`config.mk`:
```
export PLATFORM = asap7
export DESIGN_NAME = lsu_mem_ctrl
export DESIGN_NICKNAME = d
export VERILOG_FILES = /design/src/rtl/lsu_mem_ctrl_pkg.sv /design/src/rtl/lsu_mem_ctrl_align.sv /design/src/rtl/lsu_mem_ctrl.sv
export SDC_FILE = /design/constraint.sdc
export NUM_CORES = 1
export LEC_CHECK = 0
export BUFFER_PORTS_ARGS = -buffer_cell BUFx2_ASAP7_75t_R
export CAP_MARGIN = 20
export CORE_MARGIN = 2
export CORE_UTILIZATION = 49
export CORNER = TC
export CTS_BUF_LIST = BUFx4_ASAP7_75t_R BUFx8_ASAP7_75t_R
export DETAILED_ROUTE_END_ITERATION = 10
export PLACE_DENSITY = 0.79
export SYNTH_ARGS = -nofsm -noshare
export SYNTH_HDL_FRONTEND = slang
export SYNTH_SLANG_ARGS = --single-unit
```
`constraint.sdc`:
```
# times in ps, capacitances in fF
create_clock -name clk -period 301 [get_ports clk]
set_clock_uncertainty 5 [all_clocks]
set_input_delay 30.1 -clock clk [delete_from_list [all_inputs] [get_ports clk]]
set_output_delay 30.1 -clock clk [all_outputs]
set_load 5 [all_outputs]
```
`src/rtl/lsu_mem_ctrl_pkg.sv`:
```
// Shared definitions for the load/store unit: access-type encodings, FSM states
// and small decode helpers.
package lsu_mem_ctrl_pkg;

    localparam logic [3:0] MEM_LB  = 4'b1000;
    localparam logic [3:0] MEM_LH  = 4'b1001;
    localparam logic [3:0] MEM_LW  = 4'b1010;
    localparam logic [3:0] MEM_LBU = 4'b1011;
    localparam logic [3:0] MEM_LHU = 4'b1111;
    localparam logic [3:0] MEM_SB  = 4'b1100;
    localparam logic [3:0] MEM_SH  = 4'b1101;
    localparam logic [3:0] MEM_SW  = 4'b1110;

    typedef enum logic [1:0] {
        LSU_IDLE,
        LSU_WAIT_ACK,
        LSU_RESP
    } lsu_state_e;

    typedef enum logic [1:0] {
        SZ_NONE,
        SZ_B,
        SZ_H,
        SZ_W
    } access_size_e;

    // LHU shares the 11xx prefix with the stores, so it is excluded explicitly.
    function automatic logic is_store(input logic [3:0] mem_type);
        return (mem_type[3:2] == 2'b11) && (mem_type != MEM_LHU);
    endfunction

    function automatic access_size_e access_size(input logic [3:0] mem_type);
        case (mem_type)
            MEM_LB, MEM_LBU, MEM_SB: return SZ_B;
            MEM_LH, MEM_LHU, MEM_SH: return SZ_H;
            MEM_LW, MEM_SW:          return SZ_W;
            default:                 return SZ_NONE;
        endcase
    endfunction

endpackage

```
`src/rtl/lsu_mem_ctrl_align.sv`:
```
// Combinational lane logic: byte enables, store-lane replication, alignment
// check and load extraction with sign/zero extension.
module lsu_mem_ctrl_align
    import lsu_mem_ctrl_pkg::*;
(
    input  logic [3:0]  mem_type,
    input  logic [1:0]  offset,
    input  logic [31:0] store_data,
    input  logic [31:0] read_word,
    output logic [3:0]  byte_en,
    output logic [31:0] store_lanes,
    output logic        misaligned,
    output logic [31:0] load_data
);

    logic [31:0] shifted;
    logic        zero_ext;
    logic        store;

    always_comb begin
        byte_en     = 4'b0000;
        store_lanes = 32'h0;
        misaligned  = 1'b0;
        load_data   = 32'h0;
        shifted     = read_word >> {offset, 3'b000};
        zero_ext    = (mem_type == MEM_LBU) || (mem_type == MEM_LHU);
        store       = is_store(mem_type);

        case (access_size(mem_type))
            SZ_B: begin
                byte_en     = 4'b0001 << offset;
                store_lanes = {4{store_data[7:0]}};
                load_data   = zero_ext ? {24'h0, shifted[7:0]}
                                       : {{24{shifted[7]}}, shifted[7:0]};
            end
            SZ_H: begin
                byte_en     = 4'b0011 << offset;
                misaligned  = offset[0];
                store_lanes = {2{store_data[15:0]}};
                load_data   = zero_ext ? {16'h0, shifted[15:0]}
                                       : {{16{shifted[15]}}, shifted[15:0]};
            end
            SZ_W: begin
                byte_en     = 4'b1111;
                misaligned  = |offset;
                store_lanes = store_data;
                load_data   = read_word;
            end
            default: ;
        endcase

        // Loads never drive the bus write lanes; stores return no load data.
        if (store) load_data = 32'h0;
        else       store_lanes = 32'h0;
    end

endmodule

```
`src/rtl/lsu_mem_ctrl.sv`:
```
// Load/store unit: accepts one access from execute, runs it on the data-memory
// bus with a timeout, and returns extended load data with fault flags.
module lsu_mem_ctrl
    import lsu_mem_ctrl_pkg::*;
#(
    parameter int TIMEOUT_CYCLES = 16,
    parameter int ADDR_W         = 32
) (
    input  logic              clk,
    input  logic              rst,
    input  logic              req_valid,
    output logic              req_ready,
    input  logic [3:0]        inst_type,
    input  logic [ADDR_W-1:0] addr,
    input  logic [31:0]       wdata,
    output logic              done,
    output logic [31:0]       rdata,
    output logic              misaligned,
    output logic              bus_fault,
    output logic              mem_req,
    output logic              mem_we,
    output logic [ADDR_W-1:0] mem_addr,
    output logic [3:0]        mem_be,
    output logic [31:0]       mem_wdata,
    input  logic              mem_ack,
    input  logic              mem_err,
    input  logic [31:0]       mem_rdata
);

    localparam int CNT_W = $clog2(TIMEOUT_CYCLES + 1);
    localparam logic [CNT_W-1:0] CNT_LAST = CNT_W'(TIMEOUT_CYCLES - 1);

    lsu_state_e        state, state_next;
    logic [3:0]        cap_type;
    logic [1:0]        cap_off;
    logic [CNT_W-1:0]  cnt;
    logic [31:0]       rdata_q;
    logic              mis_q, fault_q;
    logic              we_q;
    logic [ADDR_W-1:0] addr_q;
    logic [3:0]        be_q;
    logic [31:0]       wdata_q;

    logic [3:0]  al_type;
    logic [1:0]  al_off;
    logic [3:0]  al_be;
    logic [31:0] al_lanes, al_load;
    logic        al_mis;
    logic        accept, timeout;

    // The aligner sees the live request while idle and the captured one after.
    assign al_type = (state == LSU_IDLE) ? inst_type : cap_type;
    assign al_off  = (state == LSU_IDLE) ? addr[1:0] : cap_off;
    assign accept  = req_valid && (state == LSU_IDLE);
    assign timeout = (cnt == CNT_LAST);

    lsu_mem_ctrl_align u_align (
        .mem_type    (al_type),
        .offset      (al_off),
        .store_data  (wdata),
        .read_word   (mem_rdata),
        .byte_en     (al_be),
        .store_lanes (al_lanes),
        .misaligned  (al_mis),
        .load_data   (al_load)
    );

    always_ff @(posedge clk) begin
        if (rst) state <= LSU_IDLE;
        else     state <= state_next;
    end

    always_comb begin
        state_next = state;
        case (state)
            LSU_IDLE: begin
                if (accept) state_next = (inst_type[3] && !al_mis) ? LSU_WAIT_ACK : LSU_RESP;
            end
            LSU_WAIT_ACK: begin
                if (mem_ack || mem_err || timeout) state_next = LSU_RESP;
            end
            LSU_RESP: state_next = LSU_IDLE;
            default:  state_next = LSU_IDLE;
        endcase
    end

    always_ff @(posedge clk) begin
        if (rst) begin
            cap_type <= 4'h0;
            cap_off  <= 2'b00;
            cnt      <= '0;
            rdata_q  <= 32'h0;
            mis_q    <= 1'b0;
            fault_q  <= 1'b0;
            we_q     <= 1'b0;
            addr_q   <= '0;
            be_q     <= 4'h0;
            wdata_q  <= 32'h0;
        end else begin
            case (state)
                LSU_IDLE: begin
                    if (accept) begin
                        cap_type <= inst_type;
                        cap_off  <= addr[1:0];
                        cnt      <= '0;
                        rdata_q  <= 32'h0;
                        mis_q    <= al_mis;
                        fault_q  <= 1'b0;
                        we_q     <= is_store(inst_type);
                        addr_q   <= {addr[ADDR_W-1:2], 2'b00};
                        be_q     <= al_be;
                        wdata_q  <= al_lanes;
                    end
                end
                LSU_WAIT_ACK: begin
                    cnt <= cnt + 1'b1;
                    if (mem_ack)                 rdata_q <= al_load;
                    else if (mem_err || timeout) fault_q <= 1'b1;
                end
                default: ;
            endcase
        end
    end

    always_comb begin
        req_ready  = (state == LSU_IDLE);
        mem_req    = (state == LSU_WAIT_ACK);
        done       = (state == LSU_RESP);
        rdata      = done ? rdata_q : 32'h0;
        misaligned = done && mis_q;
        bus_fault  = done && fault_q;
        mem_we     = we_q;
        mem_addr   = addr_q;
        mem_be     = be_q;
        mem_wdata  = wdata_q;
    end

endmodule

```
==> results.py <==
metrics = {
    "synthesis": {
        "netlist_instances": 747,
        "synthDistinctLibCells": 34,
        "syn-cell-area_um2": 93.7,
        "ys_ff_latch": 114,
        "syn_avg_cell_area_um2": 0.125,
        "seq_area_frac_synth": 0.355,
        "yosysWarningCount": 1,
    },
    "floorplan": {
        "io_pins": 211,
        "num_rows": 50,
        "initial_core_util": 0.504,
        "dieHeight_um": 17.8,
        "core-area_um2": 186,
        "dieWidth_um": 17.8,
        "die-area_um2": 318,
    },
    "clock_network": {
        "htreeDepth": 4,
        "clkSinkCount": 114,
        "numCtsBuffers": 17,
        "cts-root-buf": "BUFx4",
        "clk_pin_slew_worst_paths_ps": 18,
        "clkLatencyLatePin_ps": 80,
        "max-clock-path-buffers": 2,
        "cts_tree": "done",
    },
    "grt": {
        "grt_pass1_vias": 8131,
        "grt_max_degree": 47,
        "grt.overflow.total": 0,
        "grt_pass1_wl_um": 4380,
        "grt_usage": 0.107,
    },
    "setup_path": {
        "crit_chain": "BUFx3 -> BUFx3 -> AND4x1 -> AOI21x1 -> AND4x1 -> OR5x1 -> BUFx6f -> OA21x2 -> AOI211x1",
        "crit_family": "simple AND/OR/NAND/NOR gates",
        "arrival_ps": 379,
        "worstSetupPathType": "reg -> reg",
        "start_kind": "flop",
        "crit_path_top_delay_cell": "DFFHQNx1",
        "cpPeakStageDelay_ps": 56,
        "path_buf_inv": 3,
        "required_ps": 356,
        "path_max_fanout": 21,
        "crit_path_end_kind": "flop",
    },
    "sta": {
        "setup_viol": 100,
        "slew_viol_final": 0,
        "min_period_ps": 324,
        "worstMarginPinSlew_ps": 90.5,
        "fmax_mhz": 3090,
        "grt_setup_unrepaired": "yes",
        "max_slew_margin": 0.717,
        "post-route-period-util": 1.07,
        "finalHoldViolations": 0,
        "worst_slack_ps": -22.5,
    },
    "final_layout": {
        "syn_to_final_growth_pct": 44.8,
        "post-route-util": 0.730,
        "final_cell_mix": "310 x BUFx2, 114 x DFFHQNx1, 92 x INVx1, 65 x OA21x2, 64 x OA211x2",
        "layout-drive-gt1-share": 0.620,
        "final_common_cell": "BUFx2",
        "nFillCells": 837,
        "antenna-diode-count": 0,
        "final_nets": 1231,
    },
    "placement": {
        "place_ws_ps": -15.5,
        "gp_congestion": 0.586,
        "port_buffers": 208,
        "dp_hpwl_um": 1980,
    },
    "hold_path": {
        "min-delay-path-class": "in -> reg",
    },
    "detailed_routing": {
        "dr.first_iter.drc_count": 182,
        "drc": 0,
        "wl_um": 2960,
        "first_pass_iters": 4,
        "vias": 8816,
        "wl_per_cell_um": 2.39,
        "vias_per_cell": 7.12,
        "antenna_left": 0,
    },
    "run_status": {
        "violations": "setup timing",
        "status": "finished with violations",
    },
    "power_and_ir_drop": {
        "ir_drop_mv": 4.07,
        "powerDensity_nw_per_um2": 10300,
        "totalPowerFinal_mw": 1.40,
        "leakage_nw": 138,
    },
    "flow_run": {
        "drv_cap": 0,
    },
}
==> metal layers <==
metal  share of wire  vias to the layer above  GRT usage  wire length, um
M7                 0                        -          0                0
M6                 0                        0          0                0
M5             0.045                        2     0.0317              133
M4              0.13                      147     0.0550              392
M3              0.50                      713      0.219             1470
M2              0.33                     4571      0.213              964
M1                 -                     3383          -                -
==> worst register-to-register path: cells and delay by family, from the launching register on <==
| family | cells | stage delay [ps] |
|---|---|---|
| and+or+nand+nor | 3 | 106 |
| buffers and inverters | 3 | 72 |
| AOI/OAI and AO/OA | 3 | 66 |
| DFF | 1 | 56 |
==> final timing paths <==
path / startpoint / to / slack [ps] / cells after the start
worst min register to register: cnt[3] / cnt[3] / 56 / 1
worst max register to register: state[1] / rdata_q[28] / -23 / 9
worst min-delay path: rst / rdata_q[31] / 2 / 3
worst max-delay path: state[1] / rdata_q[28] / -23 / 9
==> Yosys cell counts <==
cell type  number  area, um^2
BUFx12f         1       0.262
INVx4           1      0.0875
AOI22x1        10        1.46
AO22x1          1       0.131
NOR3x1          1       0.160
AOI211x1       17        2.97
OR4x1           2       0.204
AO32x1         32        3.73
OA22x2         16        2.33
OA21x2         65        6.63
AND2x2         17        1.49
AOI21x1         3       0.350
OR2x2          36        3.15
AO21x1         30        2.62
AND4x1          4       0.408
OR3x1           9       0.787
BUFx3           5       0.437
TIELOx1         1      0.0437
OA211x2        64        7.46
OAI21x1        16        1.87
NAND2x2         3       0.437
AO221x1         3       0.437
INVx1          96        4.20
AOI221x1        2       0.408
AND3x1         24        2.10
OR5x1           1       0.117
NOR2x1         72        6.30
BUFx2          45        3.28
NAND2x1        35        3.06
DFFHQNx1      114        33.2
BUFx6f          9        1.31
AO211x2         2       0.467
AND2x4          1       0.146
AO222x2         9        1.57
==> per-stage QoR <==
| step | std cells | hold slack, ps | TNS [ps] | cell area (um^2) |
|---|---|---|---|---|
| after global placement | 1046 | 57.1 | -454 | 112 |
| after floorplan | 748 | 40.1 | -837 | 94.1 |
| after detailed placement | 1046 | 57.2 | -687 | 112 |
| final | 1239 | 2.36 | -1435 | 136 |
| after CTS | 1224 | 0.167 | -1085 | 131 |
| after global routing | 1239 | -0.557 | -2434 | 136 |
==> area by class of cell <==
type	count	area [um^2]	share of cell area
tie cells	2	0.0875	0.000645
well taps	100	2.92	0.0215
clock inverters	15	2.36	0.0174
multi-input cells	477	53.5	0.394
inverters	97	4.39	0.0324
clock buffers	17	2.90	0.0214
flip-flops and latches	114	33.2	0.245
repair buffers	417	36.2	0.267
==> state kept, by name, indices dropped and copies added (netlist names) <==
signal     count
fault_q        1
mem_be         4
state          2
cnt            5
mem_addr      30
cap_type       4
mem_wdata     32
cap_off        2
mis_q          1
mem_we         1
rdata_q       32
==> repair_timing <==
item / in CTS / in global routing
pin swaps: 5 / 4
setup buffers: 9 / 7
gates resized for setup: 84 / 80
gates cloned: 6 / 2
setup endpoints to repair: 102 / 107
endpoints found under the hold margin: 90 / 6
hold buffers: 131 / 6
==> cell families (layout without fill, tap and decap cells) <==
group	after synthesis	count (layout)	synth area share
AND/OR/NAND/NOR	205	207	0.196
AO/OA/AOI/OAI	270	270	0.346
buffers and inverters	157	546	0.102
other	1	2	0.000467
flip-flops	114	114	0.355
==> where the power goes <==
group	internal, mW	switching, mW	total, mW	leakage, nW
sequential	0.480	0.0104	0.491	25.3
combinational	0.227	0.240	0.467	107
clock	0.215	0.227	0.442	5.82
total	0.922	0.477	1.40	138
Power figures use the tool's default switching activity.
